<file path="config.mk">
export PLATFORM = asap7
export DESIGN_NAME = instruction_fetch_stage_flat
export DESIGN_NICKNAME = d
export VERILOG_FILES = /design/src/rtl/cpu_pkg.sv /design/src/rtl/instruction_fetch_stage_if.sv /design/src/rtl/instruction_fetch_stage_if_id_register.sv /design/src/rtl/instruction_fetch_stage.sv /design/src/flat_wrapper.sv
export SDC_FILE = /design/constraint.sdc
export NUM_CORES = 1
export LEC_CHECK = 0
export ABC_AREA = 1
export BUFFER_PORTS_ARGS = -buffer_cell BUFx2_ASAP7_75t_R
export CORE_MARGIN = 1
export CORE_UTILIZATION = 45
export CORNER = BC
export CTS_CLUSTER_SIZE = 40
export DETAILED_ROUTE_END_ITERATION = 12
export PLACE_DENSITY = 0.72
export SLEW_MARGIN = 10
export SYNTH_ARGS = -nofsm -noshare
export SYNTH_HDL_FRONTEND = slang
export SYNTH_SLANG_ARGS = --single-unit
</file>
<file path="constraint.sdc">
# times in ps, capacitances in fF
create_clock -name clk -period 210 [get_ports clk]
set_clock_uncertainty 20 [all_clocks]
set_input_delay 10.5 -clock clk [delete_from_list [all_inputs] [get_ports clk]]
set_output_delay 10.5 -clock clk [all_outputs]
set_load 2 [all_outputs]
</file>
<file path="src/rtl/cpu_pkg.sv">
// Shared definitions for the fetch stage: data width, bubble encoding,
// fetch FSM states and the IF/ID pipeline record.
package cpu_pkg;

  localparam int XLEN = 32;

  // Instruction placed in IF/ID whenever the stage inserts a bubble.
  localparam logic [XLEN-1:0] NOP_INSTR = 32'h0000_0013;

  typedef enum logic [0:0] {
    RUN   = 1'b0,
    FAULT = 1'b1
  } fetch_state_e;

  typedef struct packed {
    logic [XLEN-1:0] pc;
    logic [XLEN-1:0] pc_plus4;
    logic [XLEN-1:0] instr;
    logic            valid;
  } if_id_t;

endpackage

</file>
<file path="src/rtl/instruction_fetch_stage_if.sv">
// Fetch-side bus: the instruction memory port plus the IF/ID register
// contents handed to decode. The fetch stage is the master.
interface instruction_fetch_stage_if;
  import cpu_pkg::*;

  logic [XLEN-1:0] imem_addr;
  logic [XLEN-1:0] imem_instr;
  logic [XLEN-1:0] if_id_pc;
  logic [XLEN-1:0] if_id_pc_plus4;
  logic [XLEN-1:0] if_id_instr;
  logic            if_id_valid;

  modport master (
    output imem_addr,
    input  imem_instr,
    output if_id_pc,
    output if_id_pc_plus4,
    output if_id_instr,
    output if_id_valid
  );

  modport slave (
    input  imem_addr,
    output imem_instr,
    input  if_id_pc,
    input  if_id_pc_plus4,
    input  if_id_instr,
    input  if_id_valid
  );

endinterface

</file>
<file path="src/rtl/instruction_fetch_stage_if_id_register.sv">
// IF/ID pipeline register. Bubble has priority over load; a bubble
// clears valid and forces the NOP encoding but keeps the PC fields so
// decode still sees the last real PC pair.
module if_id_register
  import cpu_pkg::*;
(
  input  logic   clk,
  input  logic   reset,
  input  logic   load,
  input  logic   bubble,
  input  if_id_t d,
  output if_id_t q
);

  if_id_t q_r;

  // Register update: reset, bubble, load or hold.
  always_ff @(posedge clk) begin
    if (reset) begin
      q_r.pc       <= 32'h0000_0000;
      q_r.pc_plus4 <= 32'h0000_0000;
      q_r.instr    <= NOP_INSTR;
      q_r.valid    <= 1'b0;
    end else if (bubble) begin
      q_r.valid    <= 1'b0;
      q_r.instr    <= NOP_INSTR;
    end else if (load) begin
      q_r          <= d;
    end else begin
      q_r          <= q_r;
    end
  end

  assign q = q_r;

endmodule

</file>
<file path="src/rtl/instruction_fetch_stage.sv">
// Instruction fetch stage: owns the PC, addresses the zero-latency
// instruction memory and fills the IF/ID register. Misaligned redirects
// and fetches past the end of memory park the stage in a sticky FAULT
// state that only reset leaves.
module instruction_fetch_stage
  import cpu_pkg::*;
#(
  parameter logic [31:0] RESET_PC         = 32'h0000_0000,
  parameter int          IMEM_DEPTH_WORDS = 1024
) (
  input  logic                        clk,
  input  logic                        reset,
  input  logic                        stall_f,
  input  logic                        flush_d,
  input  logic                        redirect_valid,
  input  logic [XLEN-1:0]             redirect_pc,
  instruction_fetch_stage_if.master   bus,
  output logic                        fetch_fault,
  output logic [XLEN-1:0]             fetch_count
);

  localparam logic [XLEN-1:0] DEPTH_WORDS = XLEN'(IMEM_DEPTH_WORDS);

  fetch_state_e    state_r;
  fetch_state_e    state_next_s;
  logic [XLEN-1:0] pc_r;
  logic [XLEN-1:0] pc_next_s;
  logic [XLEN-1:0] pc_plus4_s;
  logic            in_range_s;
  logic            ifid_load_s;
  logic            ifid_bubble_s;
  logic            count_inc_s;
  logic            fetch_fault_r;
  logic [XLEN-1:0] fetch_count_r;
  if_id_t          ifid_d_s;
  if_id_t          ifid_q_s;

  assign pc_plus4_s = pc_r + 32'd4;
  // The range check looks at the same PC that is being fetched, so an
  // out-of-range word is never captured, including after PC wrap.
  assign in_range_s = ({2'b00, pc_r[XLEN-1:2]} < DEPTH_WORDS);

  assign ifid_d_s.pc       = pc_r;
  assign ifid_d_s.pc_plus4 = pc_plus4_s;
  assign ifid_d_s.instr    = bus.imem_instr;
  assign ifid_d_s.valid    = 1'b1;

  // Next-state, next-PC and IF/ID control in priority order.
  always_comb begin
    state_next_s  = state_r;
    pc_next_s     = pc_r;
    ifid_load_s   = 1'b0;
    ifid_bubble_s = 1'b0;
    count_inc_s   = 1'b0;
    case (state_r)
      RUN: begin
        if (redirect_valid) begin
          ifid_bubble_s = 1'b1;
          if (redirect_pc[1:0] != 2'b00) begin
            state_next_s = FAULT;
          end else begin
            pc_next_s = redirect_pc;
          end
        end else if (stall_f) begin
          if (flush_d) begin
            ifid_bubble_s = 1'b1;
          end else begin
            ifid_bubble_s = 1'b0;
          end
        end else if (!in_range_s) begin
          state_next_s  = FAULT;
          ifid_bubble_s = 1'b1;
        end else begin
          pc_next_s = pc_plus4_s;
          if (flush_d) begin
            ifid_bubble_s = 1'b1;
          end else begin
            ifid_load_s = 1'b1;
            count_inc_s = 1'b1;
          end
        end
      end
      FAULT: begin
        ifid_bubble_s = 1'b1;
      end
      default: begin
        state_next_s  = FAULT;
        ifid_bubble_s = 1'b1;
      end
    endcase
  end

  // State, PC, sticky fault flag and fetch counter registers.
  always_ff @(posedge clk) begin
    if (reset) begin
      state_r       <= RUN;
      pc_r          <= RESET_PC;
      fetch_fault_r <= 1'b0;
      fetch_count_r <= 32'h0000_0000;
    end else begin
      state_r       <= state_next_s;
      pc_r          <= pc_next_s;
      fetch_fault_r <= (state_next_s == FAULT);
      if (count_inc_s) begin
        fetch_count_r <= fetch_count_r + 32'd1;
      end else begin
        fetch_count_r <= fetch_count_r;
      end
    end
  end

  if_id_register u_if_id (
    .clk    (clk),
    .reset  (reset),
    .load   (ifid_load_s),
    .bubble (ifid_bubble_s),
    .d      (ifid_d_s),
    .q      (ifid_q_s)
  );

  assign bus.imem_addr      = pc_r;
  assign bus.if_id_pc       = ifid_q_s.pc;
  assign bus.if_id_pc_plus4 = ifid_q_s.pc_plus4;
  assign bus.if_id_instr    = ifid_q_s.instr;
  assign bus.if_id_valid    = ifid_q_s.valid;
  assign fetch_fault        = fetch_fault_r;
  assign fetch_count        = fetch_count_r;

endmodule
</file>
<file path="src/flat_wrapper.sv">
// flat-port wrapper written by rule: the top's interface ports become plain ports
module instruction_fetch_stage_flat import cpu_pkg::*;
#(
  parameter logic [31:0] RESET_PC         = 32'h0000_0000,
  parameter int          IMEM_DEPTH_WORDS = 1024
)
  (clk, reset, stall_f, flush_d, redirect_valid, redirect_pc, fetch_fault, fetch_count, bus_imem_addr, bus_imem_instr, bus_if_id_pc, bus_if_id_pc_plus4, bus_if_id_instr, bus_if_id_valid);
  instruction_fetch_stage_if bus_i ();
  input  logic clk;
  input  logic reset;
  input  logic stall_f;
  input  logic flush_d;
  input  logic redirect_valid;
  input  logic [XLEN-1:0] redirect_pc;
  output logic fetch_fault;
  output logic [XLEN-1:0] fetch_count;
  output wire logic [$bits(bus_i.imem_addr)-1:0] bus_imem_addr;
  input wire logic [$bits(bus_i.imem_instr)-1:0] bus_imem_instr;
  output wire logic [$bits(bus_i.if_id_pc)-1:0] bus_if_id_pc;
  output wire logic [$bits(bus_i.if_id_pc_plus4)-1:0] bus_if_id_pc_plus4;
  output wire logic [$bits(bus_i.if_id_instr)-1:0] bus_if_id_instr;
  output wire logic [$bits(bus_i.if_id_valid)-1:0] bus_if_id_valid;
  assign bus_imem_addr = bus_i.imem_addr;
  assign bus_i.imem_instr = bus_imem_instr;
  assign bus_if_id_pc = bus_i.if_id_pc;
  assign bus_if_id_pc_plus4 = bus_i.if_id_pc_plus4;
  assign bus_if_id_instr = bus_i.if_id_instr;
  assign bus_if_id_valid = bus_i.if_id_valid;
  instruction_fetch_stage #(.RESET_PC(RESET_PC), .IMEM_DEPTH_WORDS(IMEM_DEPTH_WORDS)) u_core (.clk(clk), .reset(reset), .stall_f(stall_f), .flush_d(flush_d), .redirect_valid(redirect_valid), .redirect_pc(redirect_pc), .bus(bus_i), .fetch_fault(fetch_fault), .fetch_count(fetch_count));
endmodule
</file>
==> results.json, run 1 <==
{
  "cts-htree-levels": 4,
  "grt_pass1_wl_um": 4870,
  "numPortBuffers": 230,
  "die_area_um2": 354,
  "fmaxAchievable_mhz": 4430,
  "worstPathArrival_ps": 259,
  "drt-initial-drc-count": 85,
  "r2r_setup_slack_ps": -16,
  "path_max_fanout": 10,
  "critPathLaunchType": "flip-flop",
  "rr_startpoint": "u_core.bus.imem_addr[20]",
  "diodes": 0,
  "peakVddDrop_mv": 6.15,
  "cp.required_ps": 243,
  "areaGrowthSynthToFinish_pct": 47.3,
  "final_cell_area_um2": 187,
  "clk_path_buf_depth": 2,
  "start_util_pct": 46.1,
  "power_mw": 2.90,
  "setup_viol": 156,
  "syn_nets": 1075,
  "wl_m4_um": 297,
  "gp_congestion": 0.539,
  "r2r_cells": 9,
  "ios": 231,
  "hold_end": "u_core.bus.imem_addr[13]",
  "die_x_um": 18.8,
  "wl_per_cell_um": 1.79,
  "setup_slack_ps": -15.9,
  "end_kind": "flip-flop",
  "vias": 10591,
  "max-cap-violations": 0,
  "rows": 61,
  "pwr-share-clk_pct": 40.5,
  "synthCells": 1006,
  "cp_slowest_stage_delay_ps": 41,
  "slew_viol_final": 0,
  "synth-seq-cells": 160,
  "die_h_um": 18.8,
  "ctsRootBufferMaster": "BUFx4",
  "drive_above_1_share_pct": 50.5,
  "seq_power_share_pct": 41.3,
  "violations": "negative setup slack",
  "crit_chain": "NAND2x1 > NOR3x2 > BUFx6f > NAND3x2 > NOR3x2 > OAI21x1 > BUFx6f > NOR2x1 > NOR2x1",
  "ys_seq_area_share_pct": 36.7,
  "cp_slowest_cell": "DFFHQNx1",
  "intPower_mw": 1.99,
  "vias_per_cell": 6.00,
  "grt_max_degree": 38,
  "grt_pass1_vias": 10095,
  "netlist_area_um2": 127,
  "clock_latency_ps": 64,
  "route.detailed.drc": 0,
  "hp-start": "redirect_pc[13]",
  "switching_share_pct": 31.4,
  "r2r-end": "u_core.bus.imem_addr[28]",
  "cts_tree": "built",
  "nets": 1699,
  "clk_pin_slew_worst_paths_ps": 15,
  "fin_crit_ps": 226,
  "p_per_area_mw_per_mm2": 15500,
  "finalCritPeriodShare_pct": 108,
  "slew_headroom_pct": 54.9,
  "track_usage_pct": 10.8,
  "p_leak_nw": 126,
  "ys_types": 31,
  "place_area_um2": 151,
  "wl_um": 3160,
  "hold_depth": 9,
  "crit_type": "reg -> reg",
  "worstMarginPinSlew_ps": 144,
  "cts_buffers": 17,
  "design.core.area_um2": 276,
  "p_comb_share_pct": 18.2,
  "ant_nets": 0,
  "rsz0062_at_grt": "true",
  "cts.sinks": 160,
  "first_pass_iters": 4,
  "status": "complete, but fails checks",
  "fin_tns_setup_ps": -1743,
  "syn_area_per_cell_um2": 0.126,
  "wl_m2_um": 1080,
  "hold_viol": 0,
  "hold_path_class": "in -> reg",
  "synth_warnings": 1,
  "grt_overflow": 0,
  "wl_m3_um": 1670,
  "switching_power_mw": 0.911,
  "dp_hpwl_um": 2070
}
## metal layers
layer	global-route usage (%)	share of wire [%]	vias up
M5	2.74	3.5	2
M6	0	0	2
M7	0.178	0.19	-
M1	-	-	4290
M3	23.8	53	600
M4	3.57	9.4	145
M2	22.1	34	5552
## power groups by stage
stage                     clock network, mW  registers (mW)  logic, mW
after floorplan                           0            1.24      0.263
after global placement                    0            1.24      0.366
after detailed placement                  0            1.24      0.367
after CTS                              1.19            1.20      0.495
after global routing                   1.22            1.20      0.549
final                                  1.18            1.20      0.528
## worst max-delay path, delay by kind of cell, from the launching register on
family,cells,cell delay [ps]
buffers and inverters,2,39
AOI/OAI and AO/OA,1,24
and+or+nand+nor,6,84
DFF,1,41
## sequential cells by signal, summed over array words and instances, names as in the netlist
name	flops
u_core.u_if_id.q	95
u_core.state_r	1
u_core.fetch_count	32
u_core.bus.imem_addr	32
## cell usage after synthesis, drive strengths merged
cell,n,area share (%)
INV,188,6.6
NAND2,173,12
DFFHQN,160,37
AOI21,101,9.3
NOR2,98,6.9
OAI21,65,6.0
BUF,55,4.4
AND3,52,5.4
XOR2,34,4.3
AND2,33,2.3
NOR3,19,3.0
NAND3,14,2.0
AO21,8,0.55
AND4,3,0.24
OA21,1,0.080
OR3,1,0.069
OR4,1,0.080
## cells in the final DEF (no fill, tap or decap), types with 3 or more instances in the layout
cell type / count
BUFx3: 58
NAND3x2: 6
NAND2x1: 151
INVx2: 6
AND2x2: 33
NOR2x1: 93
NAND2x2: 22
INVx1: 179
AND3x4: 20
CKINVDCx8: 4
XOR2x2: 33
BUFx12f: 6
AOI21x1: 101
BUFx6f: 27
AO21x1: 8
BUFx10: 17
DFFHQNx1: 160
AND3x1: 31
CKINVDCx10: 3
OAI21x1: 65
NOR2x2: 5
NOR3x2: 6
NAND3x1: 8
BUFx2: 566
NOR3x1: 13
## worst max-delay path by stage
stage                             startpoint                        to  slack (ps)  cells after the start
floorplan              u_core.fetch_count[0]    u_core.fetch_count[22]          -4                      7
global placement    u_core.bus.imem_addr[28]      u_core.u_if_id.q[40]         -11                      8
detailed placement  u_core.bus.imem_addr[20]      u_core.u_if_id.q[71]         -13                      8
CTS                 u_core.bus.imem_addr[21]    u_core.fetch_count[14]         -17                      9
global route        u_core.bus.imem_addr[20]    u_core.fetch_count[22]         -25                     10
finish              u_core.bus.imem_addr[20]  u_core.bus.imem_addr[28]         -16                      9
## per-stage QoR
stage               setup WS (ps)  util (%)  hold slack, ps  cells
floorplan                   -3.75         -           -7.46   1006
global placement            -11.0      54.8            6.41   1383
detailed placement          -12.7      54.8            6.50   1383
CTS                         -16.6      66.3           -35.1   1711
global route                -24.6      67.9          0.0991   1765
finish                      -15.9      67.9            1.06   1765
## cells by family (layout without fill, tap and decap cells)
| group | after synthesis | after routing | share of synthesized area (%) |
|---|---|---|---|
| compound gates | 175 | 175 | 15.9 |
| xor+xnor | 34 | 34 | 4.30 |
| buf+inv | 243 | 880 | 11.0 |
| flops | 160 | 160 | 36.7 |
| simple gates | 394 | 394 | 32.1 |
## cell type report
type,count,area (um^2)
tap,122,3.56
timing repair buffer,660,52.6
clock inverter,15,4.52
multi-input combinational,603,68.1
sequential,160,46.7
inverter,188,8.41
clock buffer,17,3.37
fill,1281,88.5
## timing repair
action | 4_1_cts | 5_1_grt
setup endpoints to repair | 148 | 157
resized for setup | 34 | 9
hold endpoints to repair | 160 | 29
pin swaps | 43 | 12
hold buffers | 287 | 49
setup buffers | 7 | 3
cloned | 2 | 2
Note: power is estimated with default switching activity, not from simulation.
==> inputs of run 2 (changes only) <==
- SKIP_CTS_REPAIR_TIMING: not set -> 1
==> results.json, run 2 (synthesis gave the netlist of run 1 again) <==
{
  "instances_no_fill": 1722,
  "route.detailed.drc": 0,
  "crit_type": "reg -> reg",
  "die_h_um": 18.8,
  "max-cap-violations": 0,
  "hold_end": "u_core.u_if_id.q[13]",
  "mostFrequentLayoutCell": "BUFx2",
  "cts_tree": "built",
  "wl_um": 3100,
  "setup_slack_ps": -19.1,
  "die_area_um2": 354,
  "path_max_fanout": 14,
  "fin_tns_setup_ps": -1552,
  "status": "complete, but fails checks",
  "r2r_setup_slack_ps": -19,
  "die_x_um": 18.8,
  "grt_max_degree": 38,
  "clock_latency_ps": 64,
  "ios": 231,
  "ctsRootBufferMaster": "BUFx4",
  "drt-initial-drc-count": 99,
  "grt_pass1_wl_um": 4150,
  "clk_path_buf_depth": 2,
  "critPathLaunchType": "flip-flop",
  "rr_startpoint": "u_core.bus.imem_addr[20]",
  "ant_nets": 0,
  "hold_depth": 5,
  "largest_register_ffs": 95,
  "final_cell_area_um2": 184,
  "rsz0062_at_grt": "true",
  "numPortBuffers": 230,
  "areaGrowthSynthToFinish_pct": 44.8,
  "violations": "negative hold slack, negative setup slack",
  "start_util_pct": 46.1,
  "fmaxAchievable_mhz": 4370,
  "grt_overflow": 0,
  "p_per_area_mw_per_mm2": 15700,
  "p_leak_nw": 123,
  "worstMarginPinSlew_ps": 154,
  "place_area_um2": 151,
  "dp_hpwl_um": 2070,
  "end_kind": "flip-flop",
  "diodes": 0,
  "design.core.area_um2": 276,
  "hp-start": "bus_imem_instr[12]",
  "hold_path_class": "in -> reg",
  "gp_congestion": 0.539,
  "drive_above_1_share_pct": 49.2,
  "finalCritPeriodShare_pct": 109,
  "r2r_cells": 9,
  "first_pass_iters": 3,
  "cp.required_ps": 244,
  "vias_per_cell": 5.96,
  "hold_ws_ps": -32.9,
  "peakVddDrop_mv": 5.99,
  "grt_pass1_vias": 8607,
  "nFillCells": 1346,
  "dp.cells": 1383,
  "clk_pin_slew_worst_paths_ps": 15,
  "vias": 10261,
  "track_usage_pct": 9.18,
  "rows": 61,
  "nets": 1656,
  "wl_per_cell_um": 1.80,
  "fin_crit_ps": 229,
  "cts.sinks": 160,
  "layout_common_cells": "BUFx2, INVx1, NAND2x1, DFFHQNx1, AOI21x1",
  "hold_viol": 26,
  "cts_buffers": 17,
  "setup_viol": 152,
  "slew_viol_final": 0,
  "crit_path_start": "u_core.bus.imem_addr[20]",
  "worstPathArrival_ps": 263,
  "r2r-end": "u_core.u_if_id.q[40]",
  "slew_headroom_pct": 51.8,
  "cts-htree-levels": 4
}
-- run 2: where the power goes --
group | total (mW) | switching, mW | internal (mW) | leakage (nW)
Clock | 1.18 | 0.631 | 0.545 | 5.30
Combinational | 0.510 | 0.258 | 0.252 | 91.3
Sequential | 1.20 | 0.0188 | 1.18 | 26.2
-- run 2: critical path, cell delays in order (launching register included) --
cell	delay, ps
DFFHQNx1	41
NAND2x1	19
NOR3x2	17
NAND2x2	15
NOR3x1	18
NAND3x2	19
BUFx4f	20
BUFx6f	19
OAI21x1	11
AOI21x1	12
-- run 2: final cells by class --
class	instances	area (um^2)	share of cell area [%]
timing repair buffer	616	49.1	26.7
inverter	188	8.41	4.57
clock inverter	15	4.52	2.46
sequential	160	46.7	25.4
clock buffer	17	3.37	1.83
tap	122	3.56	1.93
multi-input combinational	604	68.4	37.2
-- run 2: through the flow --
stage	power, mW	hold WS (ps)	util [%]	setup WS (ps)
6_report	2.89	-32.9	66.7	-19.1
5_1_grt	2.95	-35.0	66.7	-25.7
4_1_cts	2.75	-62.2	57.6	-18.4
3_5_place_dp	1.61	6.50	54.8	-12.7
3_3_place_gp	1.61	6.41	54.8	-11.0
2_1_floorplan	1.50	-7.46	-	-3.75
-- run 2: routing by layer --
metal  wire length, um  vias up  track usage, %
M4                 276      147            3.44
M5                 133        0            2.52
M7                   0        -               0
M3                1600      540            18.7
M1                   -     4204               -
M6                   0        0               0
M2                1090     5370            20.2
-- run 2: worst max-delay path by stage --
stage | end | slack (ps) | depth (start not counted)
after CTS | u_core.fetch_count[8] | -18 | 8
after global placement | u_core.u_if_id.q[40] | -11 | 8
after global routing | u_core.fetch_count[30] | -26 | 9
after floorplan | u_core.fetch_count[22] | -4 | 7
after detailed placement | u_core.u_if_id.q[71] | -13 | 8
final | u_core.u_if_id.q[40] | -19 | 9
==> inputs of run 3 (changes only) <==
- SKIP_LAST_GASP: not set -> 1
==> results.json, run 3 (synthesis gave the netlist of run 1 again) <==
{
  "clk_path_buf_depth": 2,
  "finalCritPeriodShare_pct": 109,
  "vias_per_cell": 5.97,
  "start_util_pct": 46.1,
  "dp_hpwl_um": 2070,
  "postLayoutCoreUtil_pct": 66.7,
  "die_x_um": 18.8,
  "critPathLaunchType": "flip-flop",
  "track_usage_pct": 9.18,
  "wl_um": 3100,
  "crit_chain": "NAND2x1 > NOR3x2 > NAND2x2 > NOR3x1 > NAND3x2 > BUFx4f > BUFx6f > OAI21x1 > AOI21x1",
  "p_per_area_mw_per_mm2": 15700,
  "drive_above_1_share_pct": 49.2,
  "dp.cells": 1383,
  "crit_type": "reg -> reg",
  "ant_nets": 0,
  "grt_overflow": 0,
  "hold_path_class": "in -> reg",
  "wl_per_cell_um": 1.80,
  "final_cell_area_um2": 184,
  "worstPathArrival_ps": 262,
  "cts.sinks": 160,
  "place_area_um2": 151,
  "ctsRootBufferMaster": "BUFx4",
  "worstSetupEndpoint": "u_core.u_if_id.q[40]",
  "crit_path_start": "u_core.bus.imem_addr[20]",
  "fmaxAchievable_mhz": 4380,
  "slew_headroom_pct": 51.9,
  "rows": 61,
  "grt_max_degree": 38,
  "p_leak_nw": 123,
  "rr_startpoint": "u_core.bus.imem_addr[20]",
  "route.detailed.drc": 0,
  "mostFrequentLayoutCell": "BUFx2",
  "nets": 1656,
  "switching_power_mw": 0.908,
  "vias": 10273,
  "worstMarginPinSlew_ps": 154,
  "rsz0062_at_grt": "true",
  "violations": "negative hold slack, negative setup slack",
  "clock_latency_ps": 64,
  "largest_register_ffs": 95,
  "p_comb_share_pct": 17.7,
  "intPower_mw": 1.98,
  "die_h_um": 18.8,
  "setup_slack_ps": -18.4,
  "r2r_setup_slack_ps": -18,
  "pwr-share-clk_pct": 40.8,
  "path_max_fanout": 14,
  "numPortBuffers": 230,
  "gp_congestion": 0.539,
  "hold_viol": 26,
  "r2r_cells": 9,
  "die_area_um2": 354,
  "diodes": 0,
  "cp.required_ps": 244,
  "clk_pin_slew_worst_paths_ps": 15,
  "areaGrowthSynthToFinish_pct": 44.7,
  "cts_tree": "built",
  "design.core.area_um2": 276,
  "grt_pass1_wl_um": 4150,
  "fin_crit_ps": 228,
  "cts_buffers": 17,
  "status": "complete, but fails checks",
  "r2r-end": "u_core.u_if_id.q[40]",
  "max-cap-violations": 0,
  "grt_pass1_vias": 8607,
  "instances_no_fill": 1722,
  "hold_ws_ps": -33.0,
  "slew_viol_final": 0,
  "drt-initial-drc-count": 107,
  "switching_share_pct": 31.5,
  "peakVddDrop_mv": 5.99,
  "end_kind": "flip-flop",
  "cp_slowest_stage_delay_ps": 41,
  "setup_viol": 154,
  "cts-htree-levels": 4,
  "power_mw": 2.88,
  "layout_common_cells": "BUFx2, INVx1, NAND2x1, DFFHQNx1, AOI21x1",
  "seq_power_share_pct": 41.6,
  "cp_slowest_cell": "DFFHQNx1",
  "first_pass_iters": 3,
  "ios": 231
}
run 3: changes by cell type in the layout (fill, tap and decap cells not counted):
cell / delta
BUFx6f: -1
BUFx3: +1
run 3: how the worst min path moves through the flow:
| stage | slack, ps | endpoint | from | cells past startpoint |
|---|---|---|---|---|
| CTS | -62 | u_core.u_if_id.q[1] | bus_imem_instr[0] | 3 |
| global placement | 6 | u_core.u_if_id.q[1] | bus_imem_instr[0] | 3 |
| detailed placement | 7 | u_core.u_if_id.q[5] | bus_imem_instr[4] | 3 |
| finish | -33 | u_core.u_if_id.q[13] | bus_imem_instr[12] | 5 |
| floorplan | -7 | u_core.u_if_id.q[5] | bus_imem_instr[4] | 2 |
| global route | -35 | u_core.u_if_id.q[27] | bus_imem_instr[26] | 5 |
run 3: layout make-up:
cell class	instances	area [um^2]
tap	122	3.56
clock inverter	15	4.52
clock buffer	17	3.37
fill	1346	91.8
timing repair buffer	616	49.0
sequential	160	46.7
inverter	188	8.41
multi-input combinational	604	68.4
run 3: power by group through the flow:
stage                     Combinational [mW]  Clock [mW]  Sequential (mW)
after detailed placement               0.367           0             1.24
after CTS                              0.369        1.19             1.20
final                                  0.510        1.18             1.20
after floorplan                        0.263           0             1.24
after global routing                   0.531        1.22             1.20
after global placement                 0.366           0             1.24
run 3: routing by layer:
layer	track usage (%)	up-vias	routed length, um
M5	2.52	0	134
M1	-	4204	-
M4	3.44	151	277
M3	18.7	556	1610
M6	0	0	0
M7	0	-	0
M2	20.2	5362	1090
run 3: stage by stage:
stage | setup slack, ps | setup TNS (ps)
CTS | -18.4 | -1300
global placement | -11.0 | -702
finish | -18.4 | -1518
floorplan | -3.75 | -3.75
global route | -25.7 | -2798
detailed placement | -12.7 | -995
run 3: worst max-delay path, delay by kind of cell, from the launching register on:
kind            cells  cell delay (ps)
simple gates        5               87
buf+inv             2               40
flops               1               41
compound gates      2               22
